File: src/rtl/pixel_pkg.sv
// Shared types and defaults for the pixel pair aligner.
package pixel_pkg;

  localparam int PIX_W_DEF = 8;

  typedef enum logic [1:0] {
    ST_IDLE,
    ST_STREAM,
    ST_DONE
  } align_state_t;

endpackage

File: src/rtl/pixel_fifo.sv
// Small per-stream pixel FIFO; dout always shows the head entry.
module pixel_fifo #(
  parameter int PIX_W = 8,
  parameter int DEPTH = 4
) (
  input  logic             clk,
  input  logic             rst_n,
  input  logic             push,
  input  logic             pop,
  input  logic [PIX_W-1:0] din,
  output logic [PIX_W-1:0] dout,
  output logic             empty,
  output logic             full
);

  localparam int AW = $clog2(DEPTH);

  logic [PIX_W-1:0] mem [DEPTH];
  logic [AW-1:0]    wr_ptr_q;
  logic [AW-1:0]    rd_ptr_q;
  logic [AW:0]      count_q;
  logic             do_push;
  logic             do_pop;

  // full/empty come from the registered count only, so ready never sees a same-cycle pop
  assign full    = (count_q == (AW+1)'(DEPTH));
  assign empty   = (count_q == '0);
  assign do_push = push && !full;
  assign do_pop  = pop && !empty;
  assign dout    = mem[rd_ptr_q];

  always_ff @(posedge clk) begin
    if (do_push) mem[wr_ptr_q] <= din;
  end

  always_ff @(posedge clk or negedge rst_n) begin
    if (!rst_n) begin
      wr_ptr_q <= '0;
      rd_ptr_q <= '0;
      count_q  <= '0;
    end else begin
      if (do_push) wr_ptr_q <= wr_ptr_q + 1'b1;
      if (do_pop)  rd_ptr_q <= rd_ptr_q + 1'b1;
      case ({do_push, do_pop})
        2'b10:   count_q <= count_q + 1'b1;
        2'b01:   count_q <= count_q - 1'b1;
        default: count_q <= count_q;
      endcase
    end
  end

endmodule

File: src/rtl/pixel_pair_aligner.sv
// Pairs two pixel streams in arrival order and presents registered operand pairs with position flags.
// Optional PAIR_STATS_EN adds pair_cnt / stall_cnt outputs.
module pixel_pair_aligner
  import pixel_pkg::*;
#(
  parameter int PIX_W = PIX_W_DEF,
  parameter int DEPTH = 4,
  parameter int IMG_W = 256,
  parameter int IMG_H = 256
) (
  input  logic             clk,
  input  logic             rst_n,
  input  logic             start,
  input  logic             a_valid,
  input  logic [PIX_W-1:0] a_data,
  output logic             a_ready,
  input  logic             b_valid,
  input  logic [PIX_W-1:0] b_data,
  output logic             b_ready,
  output logic             op_valid,
  input  logic             op_ready,
  output logic [PIX_W-1:0] op_a,
  output logic [PIX_W-1:0] op_b,
  output logic             op_sol,
  output logic             op_eol,
  output logic             op_eof,
  output logic             frame_done
`ifdef PAIR_STATS_EN
  ,
  output logic [15:0]      pair_cnt,
  output logic [15:0]      stall_cnt
`endif
);

  localparam int COL_W = $clog2(IMG_W);
  localparam int ROW_W = (IMG_H > 1) ? $clog2(IMG_H) : 1;

  align_state_t     state_q, state_d;
  logic [COL_W-1:0] col_q;
  logic [ROW_W-1:0] row_q;
  logic [PIX_W-1:0] a_dout, b_dout;
  logic             a_empty, a_full, b_empty, b_full;
  logic             col_last, row_last;
  logic             accept, load;

  assign a_ready  = !a_full;
  assign b_ready  = !b_full;
  assign col_last = (col_q == COL_W'(IMG_W - 1));
  assign row_last = (row_q == ROW_W'(IMG_H - 1));
  assign accept   = op_valid && op_ready;
  // once the eof pair sits in the output register the frame is closed to further loads
  assign load     = (state_q == ST_STREAM) && !a_empty && !b_empty &&
                    (!op_valid || op_ready) && !(op_valid && op_eof);

  pixel_fifo #(.PIX_W(PIX_W), .DEPTH(DEPTH)) u_fifo_a (
    .clk(clk), .rst_n(rst_n), .push(a_valid), .pop(load),
    .din(a_data), .dout(a_dout), .empty(a_empty), .full(a_full)
  );

  pixel_fifo #(.PIX_W(PIX_W), .DEPTH(DEPTH)) u_fifo_b (
    .clk(clk), .rst_n(rst_n), .push(b_valid), .pop(load),
    .din(b_data), .dout(b_dout), .empty(b_empty), .full(b_full)
  );

  always_ff @(posedge clk or negedge rst_n) begin
    if (!rst_n) state_q <= ST_IDLE;
    else        state_q <= state_d;
  end

  always_comb begin
    state_d    = state_q;
    frame_done = 1'b0;
    case (state_q)
      ST_IDLE:   if (start) state_d = ST_STREAM;
      ST_STREAM: if (accept && op_eof) state_d = ST_DONE;
      ST_DONE: begin
        frame_done = 1'b1;
        state_d    = ST_IDLE;
      end
      default:   state_d = ST_IDLE;
    endcase
  end

  always_ff @(posedge clk or negedge rst_n) begin
    if (!rst_n) begin
      col_q    <= '0;
      row_q    <= '0;
      op_valid <= 1'b0;
      op_a     <= '0;
      op_b     <= '0;
      op_sol   <= 1'b0;
      op_eol   <= 1'b0;
      op_eof   <= 1'b0;
    end else if (load) begin
      op_valid <= 1'b1;
      op_a     <= a_dout;
      op_b     <= b_dout;
      op_sol   <= (col_q == '0);
      op_eol   <= col_last;
      op_eof   <= col_last && row_last;
      if (col_last) begin
        col_q <= '0;
        row_q <= row_last ? '0 : row_q + 1'b1;
      end else begin
        col_q <= col_q + 1'b1;
      end
    end else if (accept) begin
      op_valid <= 1'b0;
    end
  end

`ifdef PAIR_STATS_EN
  always_ff @(posedge clk or negedge rst_n) begin
    if (!rst_n) begin
      pair_cnt  <= '0;
      stall_cnt <= '0;
    end else if (state_q == ST_IDLE && start) begin
      pair_cnt  <= '0;
      stall_cnt <= '0;
    end else begin
      if (accept) pair_cnt <= pair_cnt + 1'b1;
      if (state_q == ST_STREAM && (a_empty ^ b_empty) && stall_cnt != 16'hFFFF)
        stall_cnt <= stall_cnt + 1'b1;
    end
  end
`endif

endmodule

File: config.mk
export PLATFORM = asap7
export DESIGN_NAME = pixel_pair_aligner
export DESIGN_NICKNAME = d
export VERILOG_FILES = /design/src/rtl/pixel_pkg.sv /design/src/rtl/pixel_fifo.sv /design/src/rtl/pixel_pair_aligner.sv
export SDC_FILE = /design/constraint.sdc
export NUM_CORES = 1
export LEC_CHECK = 0
export BUFFER_PORTS_ARGS = -buffer_cell BUFx2_ASAP7_75t_R
export CORE_ASPECT_RATIO = 2
export CORE_MARGIN = 0.75
export CORE_UTILIZATION = 62
export CORNER = BC
export CTS_BUF_LIST = BUFx8_ASAP7_75t_R
export CTS_CLUSTER_DIAMETER = 40
export DETAILED_ROUTE_END_ITERATION = 8
export GPL_TIMING_DRIVEN = 0
export HOLD_SLACK_MARGIN = 6.0
export PLACE_DENSITY_LB_ADDON = 0.25
export SYNTH_ARGS = -nofsm -noshare
export SYNTH_HDL_FRONTEND = slang
export SYNTH_SLANG_ARGS = --single-unit
File: constraint.sdc
# times in ps, capacitances in fF
create_clock -name clk -period 310 [get_ports clk]
set_input_delay 62 -clock clk [delete_from_list [all_inputs] [get_ports clk]]
set_output_delay 62 -clock clk [all_outputs]
set_load 5 [all_outputs]
==> reports/results.tsv, run 1 <==
stage	metric	value	unit
floorplan	dieArea	160.6	um2
drt	drtIter0Drc	115	
timing	hold_viol	0	
cts	clk_pin_slew	12	ps
yosys	synth_warnings	1	
cells_and_area	drive_gt1_share	30.64	%
cts	cts.path.max_buffers	2	
yosys	synth.most_common_cell	INVx1	
worst_setup_path	arrival	281	ps
worst_setup_path	path_class	flip-flop to flip-flop	
grt	grt_pass1_wl	2246	um
timing	post-route-min-period	249.0	ps
floorplan	core-area	120.5	um2
drt	vias_per_cell	6.474	
grt	grt_max_degree	53	
pwr	pwr-share-clk	15.9	%
pwr	p_switching	1164	uW
grt	grt-ovfl-total	0	
yosys	synth_area	76.28	um2
timing	slew_violations	0	
cells_and_area	final_nets	678	
drt	detail-route-antenna-nets	0	
floorplan	die_y	17.19	um
yosys	yosysSeqAreaShare	50.31	%
hold_path	worstHoldStart	a_data[7]	
drt	drt-total-wl	1378	um
floorplan	rows	57	
pwr	sequentialPowerShare	38.4	%
worst_setup_path	critPathLaunchType	flip-flop	
timing	fmax	4017	MHz
timing	tns	0	ps
timing	maxSlewHeadroom	46.71	%
drt	vias	5069	
placed_design	place_congestion	0.5812	
yosys	synthTopCellsByCount	INVx1 (69), DFFHQNx1 (64), AO21x1 (61)	
yosys	synth_top_area_share	25.84	%
yosys	synth_top_cell_by_area	DFFASRHQNx1	
drt	drc	0	
cts	cts_resized	0	
worst_setup_path	crit_path_end_kind	flip-flop	
cells_and_area	insertedDiodeCount	0	
cells_and_area	fin_cells	783	
timing	finalCritPeriodShare	80.31	%
yosys	synthDistinctLibCells	26	
placed_design	hpwl	1031	um
worst_setup_path	startpoint	col_q[0]	
yosys	netlist_instances	542	
timing	finClkSkew	3.431	ps
job	cap_violations	0	
cts	clock_latency	46	ps
timing	tightest_slew	170.5	ps
placed_design	io_buffer_count	44	
yosys	ys_ff_latch	116	
yosys	synthArstFlopShare	44.83	%
pwr	ir_worst_vdd	9596	uV
cts	cts_buffers	17	
pwr	power.density	36940	nW/um2
timing	setup_violations	0	
cts	hold_buffers	0	
grt	grt_pass1_vias	4998	
cts	cts_tree	built	
placed_design	dpl-instance-area	85.05	um2
cts	cts-root-buf	BUFx8	
pwr	sw_frac_of_total	35.32	%
worst_setup_path	crit_required	342	ps
floorplan	io_pins	45	
floorplan	die_x	9.343	um
worst_setup_path	r2r_start	col_q[0]	
yosys	synth-main-ff-cell	DFFHQNx1	
timing	rsz0062_at_grt	false	
pwr	p_comb_share	45.8	%
cts	clock_sinks	116	
cells_and_area	final_area	89.24	um2
yosys	synthTopCellsByArea	DFFASRHQNx1 (26%), DFFHQNx1 (24%), AO21x1 (7.0%)	
status	outcome	complete, no violations	
cells_and_area	area_growth_syn_to_layout	16.99	%
drt	dr.pass1.iters	4	
grt	track_usage	10.94	%
cts	cts_setup_buffers	0	
yosys	syn_area_per_cell	0.1407	um2
placed_design	placed_cells	751	
timing	whs	32.46	ps
cts	htreeDepth	4	
hold_path	min_path_type	input pin to flip-flop	
pwr	p_int	2132	uW
pwr	p_leak	0.04811	uW
worst_setup_path	path_max_fanout	9	
floorplan	initial_core_util	63.30	%
drt	wl_per_cell	1.760	um
cells by family after synthesis:
logic type / after synthesis / synth area share (%)
AND/OR/NAND/NOR: 168 / 20.16
XOR/XNOR: 24 / 5.046
other: 1 / 0.05734
AO/OA/AOI/OAI: 131 / 17.18
flip-flops: 116 / 50.31
buffers and inverters: 102 / 7.244
path summary, 6_finish.rpt:
kind	to	slack, ps	depth (start not counted)
setup / recovery	row_q[7]	61	6
max in group asynchronous	u_fifo_b.rd_ptr_q[1]	225	1
hold reg to reg	op_eol	39	1
min in group asynchronous	row_q[5]	48	1
setup reg to reg	row_q[7]	61	6
hold / removal	u_fifo_a.mem[0][7]	32	2
sequential cells by signal, indices dropped and copies added, names as in the netlist:
name,cells
u_fifo_b.mem,32
u_fifo_b.wr_ptr_q,2
u_fifo_b.rd_ptr_q,2
op_b,8
op_a,8
col_q,8
row_q,8
op_eof,1
op_valid,1
u_fifo_a.count_q,3
state_q,2
u_fifo_a.rd_ptr_q,2
u_fifo_b.count_q,3
op_sol,1
op_eol,1
u_fifo_a.mem,32
u_fifo_a.wr_ptr_q,2
metal layers:
| layer | vias up | global-route usage (%) | routed length (um) |
|---|---|---|---|
| M6 | 0 | 0 | 0 |
| M3 | 275 | 26.92 | 830 |
| M5 | 0 | 3.487 | 34 |
| M4 | 43 | 2.451 | 91 |
| M2 | 2790 | 19.51 | 422 |
| M1 | 1961 | - | - |
| M7 | - | 0 | 0 |
worst max-delay path: stages (launching register included):
cell and delay (ps):
DFFASRHQNx1 54, OR4x1 37, OR3x1 25, OR4x1 27, BUFx3 20, OR5x1 41, XOR2x2 28
placed cells by master, fill, tap and decap left out, types with 2 or more instances in the layout:
master	netlist	layout
TIEHIx1	1	52
BUFx3	2	2
AND2x2	9	9
OAI21x1	6	6
AND3x1	9	9
NAND2x1	46	46
INVx1	69	72
AND4x1	9	9
INVx3	0	4
NOR2x1	50	50
OR4x1	8	8
BUFx8	0	19
XNOR2x2	14	14
DFFASRHQNx1	52	52
NAND3x1	4	4
DFFHQNx1	64	64
INVx2	0	3
XOR2x2	10	10
OR3x1	24	24
OA211x2	33	33
INVx4	0	2
OR2x2	4	4
OA21x2	29	29
BUFx2	30	74
AO21x1	61	61
AND5x1	2	2
OR5x1	3	3
metrics by stage:
| step | setup WS, ps | power [uW] | utilization [%] |
|---|---|---|---|
| CTS | 61.56 | 3297 | 74.06 |
| global placement | 60.27 | 2747 | 70.57 |
| detailed placement | 58.49 | 2778 | 70.57 |
| floorplan | 75.78 | 2566 | - |
| finish | 61.03 | 3297 | 74.06 |
| global route | 56.06 | 3391 | 74.06 |
cell type report:
| class | instances | area [um2] |
|---|---|---|
| inverter | 69 | 3.018 |
| buffer | 33 | 2.508 |
| clock inverter | 13 | 0.8748 |
| tap | 114 | 3.324 |
| sequential | 116 | 38.37 |
| clock buffer | 19 | 3.324 |
| tie | 52 | 2.274 |
| timing repair buffer | 44 | 3.208 |
| multi-input combinational | 323 | 32.34 |
| fill | 598 | 31.26 |
power groups by stage:
| stage | Clock, uW | Sequential [uW] | Combinational, uW |
|---|---|---|---|
| 5_1_grt | 543 | 1280 | 1570 |
| 3_3_place_gp | 0 | 1270 | 1480 |
| 3_5_place_dp | 0 | 1280 | 1500 |
| 2_1_floorplan | 0 | 1250 | 1310 |
| 4_1_cts | 524 | 1270 | 1510 |
| 6_report | 523 | 1270 | 1510 |
No activity file was read; power rests on OpenSTA's default activity.
==> run 2: changes to the inputs <==
CORE_UTILIZATION = 56   (was 62)
clock period = 200 ps   (was 310 ps; I/O delays follow)
==> run 2 against run 1 <==
Effect of this change:
- the flow now finishes with violations (negative setup slack)
- combinational power increased by 86%
- die area increased by 9.3%
- utilization decreased by 2.9 points
- critical path depth is 1 higher
==> reports/results.tsv, run 2 (synthesized netlist as in run 1, its figures left out) <==
stage	metric	value	unit	change
timing	setup_violations	29		+29
cts	clk_pin_slew	12	ps	about the same
drt	dr.pass1.iters	3		-1
drt	drt-total-wl	1473	um	+6.9%
cells_and_area	final_core_util	71.21	%	-2.9 points
hold_path	worstHoldStart	a_data[6]		
cts	cts-root-buf	BUFx8		
cells_and_area	fill_cells	631		+5.5%
timing	slew_violations	0		unchanged
cts	cts.path.max_buffers	2		unchanged
job	cap_violations	0		unchanged
grt	grt.m2_usage	17.76	%	-1.7 points
worst_setup_path	arrival	252	ps	-29 ps
placed_design	place_congestion	0.5711		-1.7%
worst_setup_path	path_max_fanout	6		-3
drt	detail-route-antenna-nets	0		unchanged
worst_setup_path	path_class	flip-flop to flip-flop		
cts	clock_latency	47	ps	about the same
drt	wl_per_cell	1.801	um	+2.3%
floorplan	core-area	133.0	um2	+10%
worst_setup_path	crit_path_end_kind	flip-flop		
cells_and_area	area_growth_syn_to_layout	24.12	%	
cts	cts_buffers	17		unchanged
grt	m3_usage	25.03	%	-1.9 points
cells_and_area	insertedDiodeCount	0		unchanged
timing	worst_slack	-20.97	ps	-82.01 ps
drt	vias	5119		+0.99%
grt	grt_max_degree	53		unchanged
cts	hold_buffers	0		unchanged
cts	cts_tree	built		
grt	grt_pass1_wl	2260	um	+0.62%
cells_and_area	final_cell_mix	INVx1 (69), DFFHQNx1 (64), AO21x1 (61)		
drt	drc	0		unchanged
placed_design	dp_slack	-35.70	ps	-94.19 ps
grt	use_m4	2.211	%	-0.24 points
cts	htreeDepth	4		unchanged
hold_path	min_path_type	input pin to flip-flop		
status	violations	negative setup slack		
pwr	p_leak	0.05397	uW	+12%
floorplan	io_pins	45		unchanged
timing	finalCritPeriodShare	110.5	%	+30 points
timing	tightest_slew	167.8	ps	-2.758 ps
cells_and_area	final_common_cell	INVx1		
floorplan	dieArea	175.6	um2	+9.3%
grt	grt_pass1_vias	4976		-0.44%
placed_design	hpwl	1030	um	-0.16%
cts	clock_sinks	116		unchanged
timing	maxSlewHeadroom	47.58	%	+0.86 points
cells_and_area	final_nets	707		+4.3%
cells_and_area	drive_gt1_share	34.53	%	+3.9 points
floorplan	rows	60		+5.3%
timing	post-route-min-period	221.0	ps	-27.99 ps
grt	grt-ovfl-total	0		unchanged
timing	rsz0062_at_grt	true		
cells_and_area	reg_top3	u_fifo_a.mem: 32 flops, u_fifo_b.mem: 32 flops		
worst_setup_path	startpoint	col_q[3]		
timing	finClkSkew	3.222	ps	-0.2091 ps
timing	hold_viol	0		unchanged
pwr	power.density	58720	nW/um2	+59%
grt	track_usage	9.992	%	-0.95 points
status	outcome	finished, violations left		
drt	vias_per_cell	6.258		-3.3%
drt	drtIter0Drc	69		-40%
placed_design	io_buffer_count	44		unchanged
worst_setup_path	crit_required	231	ps	-111 ps
worst_setup_path	r2r_start	col_q[3]		
floorplan	die_x	9.752	um	+4.4%
grt	top_usage_layer	M3		
timing	fmax	4525	MHz	+13%
floorplan	initial_core_util	57.37	%	-5.9 points
worst_setup_path	critPathLaunchType	flip-flop		
floorplan	die_y	18.00	um	+4.8%
pwr	ir_worst_vdd	12740	uV	+33%
==> run 2: layer usage <==
layer / vias up / routed length [um] / share of wire [%]
M7: - / 0 / 0
M6: 0 / 0 / 0
M5: 0 / 45 / 3.1
M4: 49 / 83 / 5.6
M3: 238 / 884 / 60
M2: 2814 / 459 / 31
M1: 2018 / - / -
==> run 2: metrics by stage <==
step,instances,total power [uW],instance area [um2],hold WS [ps],TNS (ps)
finish,818,5560,94.68,8.902,-302.0
CTS,804,5304,92.47,8.742,-174.2
floorplan,593,3996,78.89,23.10,-120.2
detailed placement,757,4327,85.60,38.72,-1026
global route,818,5708,94.68,8.416,-408.6
global placement,757,4283,85.60,38.21,-870.5
==> run 2: layout make-up <==
| class | count | area, um2 | area share, % |
|---|---|---|---|
| well taps | 120 | 3.499 | 3.696 |
| plain buffers | 25 | 2.960 | 3.126 |
| flip-flops and latches | 116 | 38.37 | 40.53 |
| repair buffers | 81 | 7.552 | 7.977 |
| clock inverters | 14 | 1.094 | 1.155 |
| inverters | 69 | 3.018 | 3.188 |
| multi-input cells | 323 | 32.76 | 34.60 |
| clock buffers | 18 | 3.149 | 3.326 |
| tie cells | 52 | 2.274 | 2.402 |
==> run 2: timing repair <==
action,CTS,global route
pin swaps,10,29
endpoints found under the setup margin,97,57
gates cloned,1,1
resized for setup,40,22
setup buffers,20,19
==> run 2: worst paths after layout <==
check	endpoint	slack (ps)	depth (start not counted)
setup / recovery	op_eof	-21	7
hold / removal	u_fifo_a.mem[2][6]	9	2
setup reg to reg	op_eof	-21	7
hold reg to reg	op_eol	39	1
max in group asynchronous	u_fifo_a.rd_ptr_q[0]	140	1
min in group asynchronous	op_sol	28	1
==> run 2: critical path, stage by stage (launching register included) <==
cell and delay [ps]:
DFFASRHQNx1 44, OR4x1 35, OR3x1 25, OR4x1 29, BUFx6f 16, OR5x1 31, BUFx3 17, OAI22x1 10
==> run 2: power breakdown <==
part	internal [uW]	switching [uW]	total, uW
sequential	1620	309	1930
combinational	1560	1240	2810
clock	439	383	822
total	3620	1940	5560
==> run 3: changes to the inputs <==
--- a/config.mk
+++ b/config.mk
@@ -7,5 +7,5 @@
 export LEC_CHECK = 0
+export ABC_CLOCK_PERIOD_IN_PS = 200
 export BUFFER_PORTS_ARGS = -buffer_cell BUFx2_ASAP7_75t_R
 export CORE_ASPECT_RATIO = 2
-export CORE_MARGIN = 0.75
 export CORE_UTILIZATION = 56
--- a/constraint.sdc
+++ b/constraint.sdc
@@ -4,2 +4,2 @@
 set_output_delay 40 -clock clk [all_outputs]
-set_load 5 [all_outputs]
+set_load 10 [all_outputs]
==> run 3 against run 2 <==
Effect of this change:
- the run still ends with negative setup slack unresolved
- die area up 8.0%
- clock skew down 0.11 ps
- sequential cell count unchanged
- critical path depth up 1
- clock power up 1%
==> reports/results.tsv, run 3 (synthesized netlist as in run 1, its figures left out) <==
stage	metric	value	unit	change
status	outcome	finished, violations left		
status	violations	negative setup slack		
floorplan	io_pins	45		unchanged
pwr	ir_worst_vdd	12150	uV	-4.6%
cts	cts_buffers	17		unchanged
cts	cts_tree	built		
worst_setup_path	startpoint	u_fifo_a.count_q[0]		
floorplan	dieArea	189.7	um2	+8.0%
drt	drc	0		unchanged
cts	clk_pin_slew	13	ps	about the same
timing	hold_viol	0		unchanged
drt	drtIter0Drc	78		+13%
drt	vias	5015		-2.0%
worst_setup_path	arrival	259	ps	+7 ps
worst_setup_path	path_cells	BUFx6f, AND3x1, OR5x1, OR4x1, BUFx6f, OR5x1, BUFx3, OAI22x1		
timing	finalCritPeriodShare	114.0	%	+3.5 points
placed_design	hpwl	1031	um	+0.18%
drt	drt-total-wl	1395	um	-5.3%
pwr	power.density	58940	nW/um2	+0.37%
floorplan	die_x	10.25	um	+5.1%
cells_and_area	final_nets	693		-2.0%
worst_setup_path	path_class	flip-flop to flip-flop		
worst_setup_path	reg2reg_depth	8		+1
worst_setup_path	crit_slowest_cell	DFFASRHQNx1		
cells_and_area	drive_gt1_share	32.75	%	-1.8 points
timing	tightest_slew	175.2	ps	+7.397 ps
worst_setup_path	crit_path_end_kind	flip-flop		
worst_setup_path	reg2reg_setup_slack	-28	ps	-7 ps
timing	post-route-min-period	228.1	ps	+7.087 ps
placed_design	io_buffer_count	44		unchanged
timing	setup_violations	14		-52%
cts	clock_sinks	116		unchanged
grt	grt_pass1_vias	4958		-0.36%
cells_and_area	insertedDiodeCount	0		unchanged
worst_setup_path	r2r_start	u_fifo_a.count_q[0]		
grt	track_usage	9.258	%	-0.73 points
hold_path	min_path_type	input pin to flip-flop		
cells_and_area	area_growth_syn_to_layout	20.79	%	
worst_setup_path	critPathLaunchType	flip-flop		
worst_setup_path	path_max_fanout	7		+1
worst_setup_path	rr_endpoint	op_eof		
worst_setup_path	crit_required	231	ps	about the same
cts	htreeDepth	4		unchanged
cells_and_area	final_area	92.15	um2	-2.7%
drt	dr.pass1.iters	4		+1
timing	rsz0062_at_grt	true		
floorplan	core-area	133.0	um2	unchanged
cts	clock_latency	46	ps	about the same
timing	finClkSkew	3.115	ps	-0.1072 ps
grt	grt-ovfl-total	0		unchanged
cts	cts-root-buf	BUFx8		
placed_design	place_congestion	0.5424		-5.0%
placed_design	dpl-instance-area	85.60	um2	unchanged
drt	wl_per_cell	1.735	um	-3.6%
cts	cts.path.max_buffers	2		unchanged
cells_and_area	final_cell_mix	INVx1 (71), DFFHQNx1 (64), AO21x1 (61)		
cells_and_area	reg_top3	u_fifo_a.mem: 32 flops, u_fifo_b.mem: 32 flops		
grt	grt_max_degree	53		unchanged
job	cap_violations	0		unchanged
hold_path	min_to	u_fifo_b.mem[0][2]		
floorplan	die_y	18.50	um	+2.8%
timing	worst_slack	-28.06	ps	-7.087 ps
timing	maxSlewHeadroom	45.26	%	-2.3 points
grt	grt_pass1_wl	2231	um	-1.3%
cells_and_area	fill_cells	643		+1.9%
timing	fmax	4385	MHz	-3.1%
timing	slew_violations	0		unchanged
hold_path	worstHoldStart	b_data[2]		
drt	detail-route-antenna-nets	0		unchanged
placed_design	placed_cells	757		unchanged
drt	vias_per_cell	6.238		-0.33%
cells_and_area	final_common_cell	INVx1		
floorplan	initial_core_util	57.37	%	unchanged
cells_and_area	fin_cells	804		-1.7%
pwr	p_leak	0.05164	uW	-4.3%
hold_path	whs_path_depth	2		unchanged
worst_setup_path	critPathMaxStageDelay	42	ps	-2 ps
floorplan	rows	60		unchanged
## run 3: worst max-delay path, delay by kind of cell (launching register included)
kind,cells,cell delay (ps)
AO/OA/AOI/OAI,1,10
buffers and inverters,3,49
flip-flops,1,42
AND/OR/NAND/NOR,4,110
## run 3: how the worst max path moves through the flow
stage,end,cells past startpoint
2_1_floorplan,row_q[7],6
3_3_place_gp,row_q[7],6
3_5_place_dp,row_q[7],6
4_1_cts,row_q[7],7
5_1_grt,op_eof,8
6_report,op_eof,8
## run 3: cell type report
cell class / instances / area [um2] / share of cell area, %
inverters: 69 / 3.018 / 3.275
plain buffers: 26 / 2.566 / 2.785
flip-flops and latches: 116 / 38.37 / 41.65
clock buffers: 20 / 3.499 / 3.797
well taps: 120 / 3.499 / 3.797
repair buffers: 66 / 5.511 / 5.981
multi-input cells: 323 / 32.59 / 35.36
clock inverters: 12 / 0.8165 / 0.8861
tie cells: 52 / 2.274 / 2.468
## run 3: routing by layer
| layer | wire length [um] | track usage (%) | part of all wire, % |
|---|---|---|---|
| M2 | 447 | 17.50 | 32 |
| M3 | 819 | 21.69 | 59 |
| M4 | 93 | 2.592 | 6.7 |
| M5 | 35 | 2.742 | 2.5 |
| M6 | 0 | 0 | 0 |
| M7 | 0 | 0 | 0 |
## run 3: repair_timing
action,CTS,global route
resized for setup,20,8
endpoints found under the setup margin,97,33
pin swaps,10,9
setup buffers,15,7
hold buffers,0,0
## run 3: through the flow
| stage | setup TNS, ps | util [%] | total power (uW) | hold WS (ps) | worst slack (ps) |
|---|---|---|---|---|---|
| finish | -214.4 | 69.30 | 5431 | 10.17 | -28.06 |
| global placement | -867.3 | 64.38 | 4413 | 38.21 | -33.38 |
| detailed placement | -1014 | 64.38 | 4456 | 39.22 | -34.94 |
| global route | -251.3 | 69.30 | 5581 | 8.768 | -29.89 |
| CTS | -167.8 | 68.57 | 5380 | 9.758 | -28.20 |
| floorplan | -120.2 | - | 4126 | 23.10 | -25.86 |
## run 3: power by group
part / total [uW] / internal [uW] / leakage, uW / switching (uW)
registers: 1930 / 1620 / 0.0161 / 310
clock network: 830 / 473 / 0.00357 / 357
logic: 2670 / 1370 / 0.0320 / 1300
